### config.mk
export PLATFORM = ihp-sg13g2
export DESIGN_NAME = alien_march_controller
export DESIGN_NICKNAME = d
export VERILOG_FILES = /design/src/rtl/alien_march_controller.sv
export SDC_FILE = /design/constraint.sdc
export NUM_CORES = 1
export LEC_CHECK = 0
export BUFFER_PORTS_ARGS = -buffer_cell sg13g2_buf_2
export CORE_MARGIN = 20
export CORE_UTILIZATION = 36
export CTS_BUF_LIST = sg13g2_buf_2 sg13g2_buf_4 sg13g2_buf_8
export CTS_CLUSTER_SIZE = 7
export DETAILED_ROUTE_END_ITERATION = 8
export PLACE_DENSITY = 0.67
export SYNTH_ARGS = -nofsm -noshare
export SYNTH_HDL_FRONTEND = slang
export SYNTH_SLANG_ARGS = --single-unit
### constraint.sdc
create_clock -name clk -period 6.2 [get_ports clk]
set_clock_uncertainty 0.2 [all_clocks]
set_input_delay 0.93 -clock clk [delete_from_list [all_inputs] [get_ports clk]]
set_output_delay 0.93 -clock clk [all_outputs]
set_load 0.05 [all_outputs]
### src/rtl/alien_march_controller.sv
// Alien formation march controller: paces horizontal steps from frame ticks,
// descends and reverses at screen edges, and flags invasion or a cleared wave.
module alien_march_controller #(
  parameter int unsigned NUM_ROWS         = 3,
  parameter int unsigned NUM_COLS         = 5,
  parameter int unsigned ALIEN_SPACING_X  = 64,
  parameter int unsigned ALIEN_SPACING_Y  = 32,
  parameter int unsigned ALIEN_WIDTH      = 32,
  parameter int unsigned ALIEN_HEIGHT     = 24,
  parameter int unsigned START_X          = 100,
  parameter int unsigned START_Y          = 50,
  parameter int unsigned SCREEN_LEFT      = 8,
  parameter int unsigned SCREEN_RIGHT     = 632,
  parameter int unsigned STEP_X           = 4,
  parameter int unsigned STEP_Y           = 16,
  parameter int unsigned MIN_PERIOD       = 2,
  parameter int unsigned PERIOD_PER_ALIEN = 2,
  parameter int unsigned INVADE_Y         = 400
) (
  input  logic                         clk,
  input  logic                         rst_n,
  input  logic                         frame_tick,
  input  logic                         enable,
  input  logic                         restart,
  input  logic [NUM_ROWS*NUM_COLS-1:0] alive_matrix,
  output logic [15:0]                  origin_x,
  output logic [15:0]                  origin_y,
  output logic                         direction,
  output logic                         step_pulse,
  output logic                         descend_pulse,
  output logic [7:0]                   period,
  output logic                         invaded,
  output logic                         cleared
);

  localparam int unsigned NUM_ALIENS = NUM_ROWS * NUM_COLS;
  localparam int unsigned CNT_W      = $clog2(NUM_ALIENS + 1);

  typedef enum logic [2:0] {
    S_WAIT,
    S_EVAL,
    S_MARCH,
    S_DESCEND,
    S_HALT
  } state_t;

  state_t state, state_next;

  logic [CNT_W-1:0] alive_count, pop;
  logic [7:0]       period_next;
  logic [7:0]       frame_cnt, frame_cnt_next;
  logic [15:0]      origin_x_next, origin_y_next;
  logic             direction_next, step_next, descend_next;
  logic             invaded_next, cleared_next;

  logic [NUM_COLS-1:0][NUM_ROWS-1:0] by_col;
  logic [NUM_ROWS-1:0][NUM_COLS-1:0] by_row;
  logic [NUM_COLS-1:0] col_occ;
  logic [NUM_ROWS-1:0] row_occ;
  logic [15:0]         lcol, rcol, brow;
  logic [15:0]         left_edge, right_edge, bottom_next;
  logic                cnt_done, tick_hit, hit_right, hit_left, invade_hit, none_alive;

  // Regroup the alive bits by column and by row for occupancy reduction
  for (genvar r = 0; r < NUM_ROWS; r++) begin : g_row
    for (genvar c = 0; c < NUM_COLS; c++) begin : g_col
      assign by_col[c][r] = alive_matrix[r*NUM_COLS+c];
      assign by_row[r][c] = alive_matrix[r*NUM_COLS+c];
    end
    assign row_occ[r] = |by_row[r];
  end
  for (genvar c = 0; c < NUM_COLS; c++) begin : g_occ
    assign col_occ[c] = |by_col[c];
  end

  // Popcount of the live formation
  always_comb begin
    pop = '0;
    for (int i = 0; i < NUM_ALIENS; i++) begin
      pop = pop + CNT_W'(alive_matrix[i]);
    end
  end

  // Occupied column/row extents of the formation
  always_comb begin
    lcol = '0;
    rcol = '0;
    brow = '0;
    for (int c = NUM_COLS - 1; c >= 0; c--) begin
      if (col_occ[c]) lcol = 16'(c);
    end
    for (int c = 0; c < NUM_COLS; c++) begin
      if (col_occ[c]) rcol = 16'(c);
    end
    for (int r = 0; r < NUM_ROWS; r++) begin
      if (row_occ[r]) brow = 16'(r);
    end
  end

  assign left_edge   = origin_x + 16'(lcol * ALIEN_SPACING_X);
  assign right_edge  = origin_x + 16'(rcol * ALIEN_SPACING_X) + 16'(ALIEN_WIDTH);
  assign bottom_next = origin_y + 16'(STEP_Y) + 16'(brow * ALIEN_SPACING_Y) + 16'(ALIEN_HEIGHT);

  assign none_alive  = (alive_count == '0);
  assign cnt_done    = ({1'b0, frame_cnt} + 9'd1) >= {1'b0, period};
  assign tick_hit    = frame_tick & enable & cnt_done;
  assign hit_right   = direction  & ((right_edge + 16'(STEP_X)) > 16'(SCREEN_RIGHT));
  assign hit_left    = ~direction & (left_edge < 16'(SCREEN_LEFT + STEP_X));
  assign invade_hit  = bottom_next >= 16'(INVADE_Y);
  assign period_next = 8'(MIN_PERIOD) + 8'(alive_count * PERIOD_PER_ALIEN);

  // State register
  always_ff @(posedge clk or negedge rst_n) begin
    if (!rst_n) state <= S_WAIT;
    else        state <= state_next;
  end

  // Next-state logic; restart overrides everything
  always_comb begin
    state_next = state;
    if (restart) begin
      state_next = S_WAIT;
    end else begin
      case (state)
        S_WAIT: begin
          if (none_alive)    state_next = S_HALT;
          else if (tick_hit) state_next = S_EVAL;
        end
        S_EVAL: begin
          if (none_alive)               state_next = S_HALT;
          else if (hit_right | hit_left) state_next = S_DESCEND;
          else                          state_next = S_MARCH;
        end
        S_MARCH:   state_next = S_WAIT;
        S_DESCEND: state_next = invade_hit ? S_HALT : S_WAIT;
        S_HALT:    state_next = S_HALT;
        default:   state_next = S_WAIT;
      endcase
    end
  end

  // Next values of the registered outputs and frame counter
  always_comb begin
    origin_x_next  = origin_x;
    origin_y_next  = origin_y;
    direction_next = direction;
    frame_cnt_next = frame_cnt;
    invaded_next   = invaded;
    cleared_next   = cleared;
    step_next      = 1'b0;
    descend_next   = 1'b0;
    if (restart) begin
      origin_x_next  = 16'(START_X);
      origin_y_next  = 16'(START_Y);
      direction_next = 1'b1;
      frame_cnt_next = '0;
      invaded_next   = 1'b0;
      cleared_next   = 1'b0;
    end else begin
      case (state)
        S_WAIT: begin
          if (none_alive) begin
            cleared_next = 1'b1;
          end else if (frame_tick && enable) begin
            frame_cnt_next = cnt_done ? 8'd0 : frame_cnt + 8'd1;
          end
        end
        S_EVAL: begin
          if (none_alive) cleared_next = 1'b1;
        end
        S_MARCH: begin
          origin_x_next = direction ? origin_x + 16'(STEP_X) : origin_x - 16'(STEP_X);
          step_next     = 1'b1;
        end
        S_DESCEND: begin
          origin_y_next  = origin_y + 16'(STEP_Y);
          direction_next = ~direction;
          descend_next   = 1'b1;
          if (invade_hit) invaded_next = 1'b1;
        end
        default: ;
      endcase
    end
  end

  // Datapath and output registers; alive_count resets to a full formation so the
  // popcount latency cannot flag a spurious clear straight out of reset
  always_ff @(posedge clk or negedge rst_n) begin
    if (!rst_n) begin
      alive_count   <= CNT_W'(NUM_ALIENS);
      period        <= 8'(MIN_PERIOD + NUM_ALIENS * PERIOD_PER_ALIEN);
      frame_cnt     <= '0;
      origin_x      <= 16'(START_X);
      origin_y      <= 16'(START_Y);
      direction     <= 1'b1;
      step_pulse    <= 1'b0;
      descend_pulse <= 1'b0;
      invaded       <= 1'b0;
      cleared       <= 1'b0;
    end else begin
      alive_count   <= pop;
      period        <= period_next;
      frame_cnt     <= frame_cnt_next;
      origin_x      <= origin_x_next;
      origin_y      <= origin_y_next;
      direction     <= direction_next;
      step_pulse    <= step_next;
      descend_pulse <= descend_next;
      invaded       <= invaded_next;
      cleared       <= cleared_next;
    end
  end

endmodule

== After elaboration in Yosys (flattened, before gate mapping) ==
Index checks and enable logic that the tools add are counted.

* Register bits: 58
* Logic and storage cells: 114

* Add/subtract/negate cells: 26
* $lt $le $gt $ge: 4
* Eq/ne operators: 6
* Mux-type cells: 40
* Bitwise operators: 6
* Reductions and logical operators: 21

{| class="wikitable"
|+ Operators by type and width
! cell !! count
|-
| $mux W16 || 5
|-
| $mux W10 || 7
|-
| $add A16 B16 Y16 || 3
|-
| $add A4 B1 Y4 || 11
|-
| $mux W8 || 5
|-
| $add A16 B3 Y16 const B || 2
|-
| $add A16 B5 Y16 const B || 2
|-
| $mux W3 || 6
|-
| $add A16 B6 Y16 const B || 1
|-
| $ge A16 B9 Y1 const B || 1
|-
| $gt A16 B10 Y1 const B || 1
|-
| $lt A16 B4 Y1 const B || 1
|-
| $sub A16 B3 Y16 const B || 1
|-
| $mux W1 || 15
|-
| $reduce_or A3 Y1 || 5
|-
| $reduce_bool A2 Y1 || 7
|-
| $pmux W3 S4 || 1
|-
| $mux W11 || 1
|-
| $reduce_or A5 Y1 || 2
|-
| $add A8 B1 Y9 const B || 1
|-
| $ge A9 B6 Y1 || 1
|-
| $add A8 B1 Y8 const B || 1
|-
| $add A2 B5 Y6 const A || 1
|-
| $eq A3 B2 Y1 const B || 2
|-
| 16 further kinds || 20
|}

== Depth between registers and ports, before layout ==
Gate-level depths: netlist (run 1).

* Word-level depth: 15
* Mapped depth: 13
* Depth with buffers taken out: 10

== Least setup slack after synthesis (run 1) ==
No wires, ideal clock.

* Path type: input to register
* From: in alive_matrix[7]
* To: reg alive_count[2]
* Arrival: 2.587 ns
* Slack: 3.286 ns
* Cell stages on the path: 12
* Path through: buf_8 > xnor2_1 > xnor2_1 > xnor2_1 > buf_2 > or2_1 > a221oi_1 > nand4_1 > xor2_1 > o21ai_1 > and4_2 > xnor2_1

* Word-level cells in the longest chain between the ends: 8

{| class="wikitable"
|+ Ends and longest elaborated chain
! item !! line !! text
|-
| from (decl) || 25 || <nowiki>input logic [NUM_ROWS*NUM_COLS-1:0] alive_matrix,</nowiki>
|-
| $add A4 B1 Y4 (8 in a row) || 80 || <nowiki>pop = pop + CNT_W'(alive_matrix[i]);</nowiki>
|-
| to (signal assigned) || 190 || <nowiki>alive_count <= CNT_W'(NUM_ALIENS);</nowiki>
|-
| to (signal assigned) || 201 || <nowiki>alive_count <= pop;</nowiki>
|-
| to (decl) || 49 || <nowiki>logic [CNT_W-1:0] alive_count, pop;</nowiki>
|}

No other way between the ends.
A chain may end at the register's enable or synchronous reset.

== Worst setup path after layout (run 1) ==
* From: in alive_matrix[7]
* To: reg alive_count[3]

Same word-level chain as after synthesis.

==> results.toml, run 1 <==
[floorplan]
n_tap_cell = 0
start_util = 0.3713
die_h_um = 179.8
core_um2 = 18940
die_area_um2 = 32320
die_w_um = 179.8
rows = 36
ios = 65

[critical_path]
cp_data_arrival_time_ps = 3040
timing.rr.end = "state[0]"
rr_worst_depth = 9
worstPathRequired_ps = 6030
crit_end = "alive_count[3]"
startpoint = "alive_matrix[7]"
endpoint_kind = "register"
reg2reg_slack_ps = 4280
worst-setup-path-type = "input port to register"
r2r_start = "origin_x[2]"
start_kind = "input port"
cp_max_fo = 7

[power_and_ir_drop]
power.total_w = 0.0008892
powerDensity_nw_per_um2 = 116.6
peakVddDrop_v = 0.002302
power_leakage_nw = 729.2

[synthesis]
ys_warn_count = 1
synth_area_um2 = 7033
ys_ff_latch = 50
syn_avg_cell_area_um2 = 13.19
synthFlopType = "dfrbpq_1"
synth_cells = 533
ys_seq_area_frac = 0.3483
yosysUniqueCellTypes = 31

[clock_tree]
clk_latency_ps = 170
cts-buffers-inserted = 9
cts_setup_buffers = 0
cts.sinks = 50
cts_tree = "built"
post_cts_resized = 0
htree_levels = 3
path_clk_slew_ps = 30
root_buffer = "buf_8"
clock_path_buffers = 2
postCtsHoldBufs = 0

[cells_and_area]
drive_above_1_share = 0.1141
antenna_cells = 0
final_common_cell = "nor2_1"
area_growth_syn_to_layout_pct = 8.411
most-common-layout-cells = "75 x nor2_1, 56 x buf_2, 50 x dfrbpq_1"
n_fill_cell = 1246
finalNetCount = 603

[run]
cap_violations = 0

[global_route]
grt_max_degree = 9
track_usage = 0.05867
grt_pass1_vias = 3628
grt_remaining_overflow = 0
grt_pass1_wl_um = 22150
antenna_found_initial = 0

[timing]
rsz0062_at_grt = "no"
setup_tns_ps = 0
hold_viol = 0
timing.final.crit_share = 0.5177
drv_fanout = 0
slew_headroom = 0.7950
fmax_mhz = 311.6
worst_pin_slew_ps = 514.1
setup_viol = 0
drv_slew = 0
fin_crit_ps = 3209

[drt]
num_vias = 3733
wl_per_cell_um = 23.41
top_layer_used = "Metal5"
drtPass1Iterations = 5
wl_um = 13740
route.metal4.wl_um = 504
metal3_length_um = 5889
drt-initial-drc-count = 287
drtAntennaViolNets = 0
drcViolationCount = 0
vias_per_cell = 6.359
wl_metal2_um = 7343

[status]
status = "finished, final reports clean"

[placement]
gp_congestion = 0.5036
portBuffers = 56
dpl.hpwl_um = 11110

[worst_hold_path]
hold_class = "register to register"
-- synth_stat cells, types with 16 or more instances --
| master | n | area, um^2 |
|---|---|---|
| nor2_1 | 75 | 544.3 |
| nand3_1 | 20 | 181.4 |
| dfrbpq_1 | 50 | 2449 |
| nor3_1 | 26 | 235.9 |
| buf_1 | 51 | 370.1 |
| nand2_1 | 34 | 246.8 |
| and2_1 | 16 | 145.2 |
| a21oi_1 | 38 | 344.7 |
| xnor2_1 | 41 | 595.1 |
| o21ai_1 | 25 | 226.8 |
| inv_1 | 27 | 147.0 |
| nand4_1 | 16 | 174.2 |
-- report_power, final --
group,internal [W],switching (W)
Combinational,0.0000726,0.000120
Sequential,0.000484,0.0000203
Clock,0.000110,0.0000815
Total,0.000667,0.000222
-- logic make-up (layout without fill, tap and decap cells) --
group / count (synthesis) / after routing / synth area share
buf+inv: 83 / 130 / 0.08411
other cells: 1 / 8 / 0.001032
xor+xnor: 52 / 52 / 0.1073
simple gates: 249 / 249 / 0.3117
compound gates: 94 / 94 / 0.1372
mux: 4 / 4 / 0.01032
flops: 50 / 50 / 0.3483
-- final cells by class --
cell class | count | area (um^2) | share of cell area
clock buffers | 9 | 212.3 | 0.02784
clock inverters | 6 | 32.66 | 0.004284
inverters | 27 | 147.0 | 0.01928
multi-input cells | 399 | 3984 | 0.5226
flip-flops and latches | 50 | 2449 | 0.3213
tie cells | 8 | 58.06 | 0.007615
repair buffers | 88 | 740.3 | 0.09710
-- worst min-delay path by stage --
stage / start / endpoint / slack, ps / cells past startpoint
floorplan: alive_count[0] / period[1] / 30 / 0
global placement: alive_count[0] / period[1] / 50 / 0
detailed placement: alive_count[0] / period[1] / 60 / 0
CTS: alive_count[0] / period[1] / 60 / 0
global route: alive_count[0] / period[1] / 70 / 0
finish: alive_count[0] / period[1] / 70 / 0
-- critical path, stage by stage --
cell and delay, ps:
buf_2 90, xnor2_1 140, xnor2_1 270, xnor2_1 270, buf_1 180, nand2_1 110, mux2_1 160, nand4_1 210
xor2_1 240, o21ai_1 160, and4_2 200, a221oi_1 80
-- through the flow --
stage	hold slack [ps]	utilization	worst slack, ps	instances	cell area [um^2]
2_1_floorplan	31.04	-	3286	540	7083
3_3_place_gp	54.88	0.3896	3050	572	7379
3_5_place_dp	55.15	0.3896	2855	572	7379
4_1_cts	63.60	0.4025	3058	587	7624
5_1_grt	73.65	0.4025	2872	587	7624
6_report	65.38	0.4025	2991	587	7624
-- state kept, by name, indices dropped and copies added, names as in the netlist --
name	count
origin_x	14
origin_y	13
frame_cnt	6
period	5
alive_count	4
state	3
cleared	1
descend_pulse	1
direction	1
invaded	1
step_pulse	1
-- routing by layer --
metal / vias up / global-route usage
Metal5: - / 0
Metal4: 2 / 0.001558
Metal3: 113 / 0.08900
Metal2: 1679 / 0.1513
Metal1: 1939 / -
Power figures use the tool's default switching activity.
==> run 2, diff against run 1 <==
==> constraint.sdc (replaced) <==
create_clock -name clk -period 3.2 [get_ports clk]
set_clock_uncertainty 0.2 [all_clocks]
set_input_delay 0.48 -clock clk [delete_from_list [all_inputs] [get_ports clk]]
set_output_delay 0.48 -clock clk [all_outputs]
set_load 0.05 [all_outputs]
==> results.toml, run 2 (synthesis gave the netlist of run 1 again) <==
[floorplan]
core_um2 = 18940
ios = 65
rows = 36
die_area_um2 = 32320
die_h_um = 179.8
n_tap_cell = 0
die_w_um = 179.8
start_util = 0.3713

[drt]
vias_per_cell = 6.381
drcViolationCount = 0
num_vias = 3739
drtPass1Iterations = 4
drtAntennaViolNets = 0
drt-initial-drc-count = 207
wl_per_cell_um = 23.69
wl_um = 13890

[global_route]
grt_max_degree = 9
track_usage = 0.05913
grt_pass1_wl_um = 22190
antenna_found_initial = 0
grt_pass1_vias = 3522
grt_remaining_overflow = 0

[cells_and_area]
area_growth_syn_to_layout_pct = 8.308
finalNetCount = 602
postLayoutCellArea_um2 = 7617
final_cells = 586
final_common_cell = "nor2_1"
largest_reg_flops = 14
antenna_cells = 0
most-common-layout-cells = "75 x nor2_1, 56 x buf_2, 50 x dfrbpq_1"
final_core_util = 0.4021
reg.largest.list = "origin_x x14, origin_y x13, frame_cnt x6"
top_register = "origin_x"
drive_above_1_share = 0.1143

[placement]
portBuffers = 56
place_inst = 571
dpl.hpwl_um = 11220
gp_congestion = 0.5004
placed_area_um2 = 7372

[critical_path]
start_kind = "input port"
crit_chain = "buf_2 > xnor2_1 > xnor2_1 > xnor2_1 > buf_1 > or2_1 > a221oi_1 > nand4_1 > xor2_1 > o21ai_1 > and4_2 > a221oi_1"
crit_path_top_delay_cell = "xnor2_1"
worst-setup-path-type = "input port to register"
timing.rr.end = "state[0]"
reg2reg_slack_ps = 1280
r2r_start = "origin_x[2]"
worstPathRequired_ps = 3030
rr_worst_depth = 8
cp_max_fo = 8
slowest_delay_ps = 270
endpoint_kind = "register"
cp_data_arrival_time_ps = 2480
critPathMostFrequentCell = "xnor2_1"

[worst_hold_path]
min_from = "alive_count[0]"
hold_class = "register to register"
holdPathStages = 0
hold_end = "period[1]"

[power_and_ir_drop]
clock_power_share = 0.216
pwr-share-seq = 0.567
powerDensity_nw_per_um2 = 226.3
swShare = 0.2505
peakVddDrop_v = 0.005111
power.internal_w = 0.001291
power_leakage_nw = 729.9
p_switching_w = 0.0004317
power_frac_comb = 0.217

[clock_tree]
cts-buffers-inserted = 9
cts_setup_buffers = 0
clock_path_buffers = 2
path_clk_slew_ps = 30
cts.sinks = 50
root_buffer = "buf_8"
post_cts_resized = 0
postCtsHoldBufs = 0
clk_latency_ps = 170
cts_tree = "built"
htree_levels = 3

[timing]
rsz0062_at_grt = "no"
whs_ps = 57.75
setup_viol = 0
slew_headroom = 0.8281
setup_tns_ps = 0
worst_pin_slew_ps = 431.0
drv_slew = 0
fin_crit_ps = 2649
timing.final.crit_share = 0.8278
fmax_mhz = 377.5
hold_viol = 0
drv_fanout = 0

[run]
cap_violations = 0

[status]
status = "finished, final reports clean"
==> run 2: cell count changes in the layout (fill, tap and decap cells not counted) <==
cell   before  now
buf_1      32   31
==> run 2: worst max-delay path by stage <==
stage | to | from | slack (ps)
final | alive_count[3] | alive_matrix[7] | 550
after global placement | alive_count[3] | alive_matrix[7] | 530
after global routing | alive_count[3] | alive_matrix[7] | 400
after CTS | alive_count[3] | alive_matrix[7] | 600
after detailed placement | alive_count[3] | alive_matrix[7] | 400
after floorplan | alive_count[2] | alive_matrix[7] | 740
==> run 2: cell type report <==
type	count	area, um^2
flip-flops and latches	50	2449
fillers	1237	11330
multi-input cells	399	3984
clock inverters	6	32.66
clock buffers	9	212.3
repair buffers	87	733.0
inverters	27	147.0
tie cells	8	58.06
==> run 2: stage by stage <==
step	total power, W	setup WS (ps)
after floorplan	0.001270	735.9
after global placement	0.001346	534.9
after detailed placement	0.001359	401.3
after CTS	0.001731	596.5
after global routing	0.001794	398.5
final	0.001724	551.0
==> run 2: power by group through the flow <==
stage	Combinational [W]	Sequential, W	Clock (W)
2_1_floorplan	0.000248	0.00102	0
3_3_place_gp	0.000360	0.000985	0
3_5_place_dp	0.000373	0.000986	0
4_1_cts	0.000374	0.000978	0.000379
5_1_grt	0.000411	0.000983	0.000400
6_report	0.000375	0.000978	0.000372
==> run 2: worst max-delay path: cells and delay by family <==
family,cells,cell delay (ps)
and+or+nand+nor,3,590
AOI/OAI and AO/OA,3,370
xor gates and xnor gates,4,790
buffers and inverters,2,250
==> run 2: routing by layer <==
metal,track usage,share of wire,routed length [um],up-vias
Metal3,0.09131,0.42,5888,121
Metal2,0.1520,0.54,7472,1686
Metal4,0,0.038,524,0
Metal1,-,-,-,1932
Metal5,0,0,0,-
==> run 3, diff against run 2 <==
==> constraint.sdc (replaced) <==
create_clock -name clk -period 2.5 [get_ports clk]
set_clock_uncertainty 0.2 [all_clocks]
set_input_delay 0.375 -clock clk [delete_from_list [all_inputs] [get_ports clk]]
set_output_delay 0.375 -clock clk [all_outputs]
set_load 0.05 [all_outputs]
==> results.toml, run 3 (synthesis gave the netlist of run 1 again) <==
[placement]
gp_congestion = 0.4972
dpl.hpwl_um = 11460
portBuffers = 56
place_inst = 579
pre_cts_ws_ps = -61.17

[drt]
drtAntennaViolNets = 0
wl_per_cell_um = 23.29
num_vias = 3661
drt-initial-drc-count = 244
drcViolationCount = 0
wl_um = 13910
metal3_length_um = 5785
vias_per_cell = 6.132
wl_metal2_um = 7712
drtPass1Iterations = 4
top_layer_used = "Metal4"
route.metal4.wl_um = 409

[cells_and_area]
multi_input_area_um2 = 3984
final_cells = 597
drive_above_1_share = 0.1139
largest_reg_flops = 14
reg.largest.list = "origin_x x14, origin_y x13, frame_cnt x6"
area_growth_syn_to_layout_pct = 9.469
n_fill_cell = 1249
most-common-layout-cells = "75 x nor2_1, 57 x buf_2, 50 x dfrbpq_1"
top_register = "origin_x"
seq_area_um2 = 2449
finalNetCount = 613
final_common_cell = "nor2_1"
antenna_cells = 0

[global_route]
track_usage = 0.06034
grt_pass1_wl_um = 22820
grt_pass1_vias = 3681
grt_max_degree = 9
grt_remaining_overflow = 0
antenna_found_initial = 0

[status]
status = "finished, final reports clean"

[floorplan]
ios = 65
rows = 36
die_area_um2 = 32320
start_util = 0.3713
n_tap_cell = 0
die_w_um = 179.8
die_h_um = 179.8
core_um2 = 18940

[clock_tree]
cts.sinks = 50
htree_levels = 3
clk_latency_ps = 180
clock_path_buffers = 2
cts-buffers-inserted = 9
cts_tree = "built"
root_buffer = "buf_8"
path_clk_slew_ps = 30
post_cts_resized = 0
postCtsHoldBufs = 0

[timing]
drv_slew = 0
drv_fanout = 0
rsz0062_at_grt = "no"
fmax_mhz = 430.1
whs_ps = 52.83
worst_pin_slew_ps = 303.2
timing.final.crit_share = 0.9300
setup_viol = 0
setup_tns_ps = 0
fin_crit_ps = 2325
fin_ws_ps = 175.0
slew_headroom = 0.8791
hold_viol = 0

[worst_hold_path]
holdPathStages = 0
hold_class = "register to register"

[critical_path]
start_kind = "input port"
rr_worst_depth = 8
reg2reg_slack_ps = 510
worst-setup-path-type = "input port to register"
worstPathRequired_ps = 2350
endpoint_kind = "register"
cp_data_arrival_time_ps = 2170
cp_max_fo = 7

[power_and_ir_drop]
powerDensity_nw_per_um2 = 287.5
power_leakage_nw = 724.4
peakVddDrop_v = 0.003804

[run]
cap_violations = 0
run 3: changes by cell type in the layout (fill, tap and decap cells not counted), sizes merged:
| cell | previous run | this run |
|---|---|---|
| buf | 96 | 107 |
run 3: per-layer routing:
layer   global-route usage  up-vias
Metal5                   0        -
Metal4                   0        0
Metal3             0.08791       82
Metal2              0.1619     1625
Metal1                   -     1954
run 3: stage by stage:
stage          utilization  total power (W)  instance area, um^2
2_1_floorplan            -         0.001625                 7083
3_3_place_gp        0.3922         0.001730                 7430
3_5_place_dp        0.3922         0.001748                 7430
4_1_cts             0.4052         0.002220                 7675
5_1_grt             0.4064         0.002307                 7699
6_report            0.4064         0.002214                 7699
run 3: what timing repair did:
action / CTS / global route
setup endpoints to repair: 0 / 2
hold endpoints to repair: 0 / 0
setup buffers: 0 / 3
run 3: final cells by class:
type / instances / share of cell area
Multi-Input combinational cell: 399 / 0.5176
Sequential cell: 50 / 0.3182
Timing Repair Buffer: 98 / 0.1058
Clock buffer: 9 / 0.02757
Inverter: 27 / 0.01909
Tie cell: 8 / 0.007542
Clock inverter: 6 / 0.004242
run 3: power breakdown:
group	switching (W)	total, W	internal (W)
sequential	0.0000493	0.00125	0.00120
combinational	0.000301	0.000489	0.000188
clock	0.000202	0.000474	0.000272
run 3: worst paths after layout:
check                                start        endpoint
max in group asynchronous            rst_n    origin_x[14]
min in group asynchronous            rst_n    origin_y[10]
setup reg to reg               origin_x[2]        state[0]
hold / removal              alive_count[0]       period[1]
setup / recovery           alive_matrix[7]  alive_count[2]
hold reg to reg             alive_count[0]       period[1]
run 3: critical path, cell delays in order:
cell and delay, ps:
buf_2 90, xnor2_1 140, xnor2_1 140, buf_1 110, mux2_1 150, nand4_1 110, nor4_2 160, xor2_1 230
buf_1 140, a21oi_1 40, nor3_1 220, xnor2_1 160, xnor2_1 110
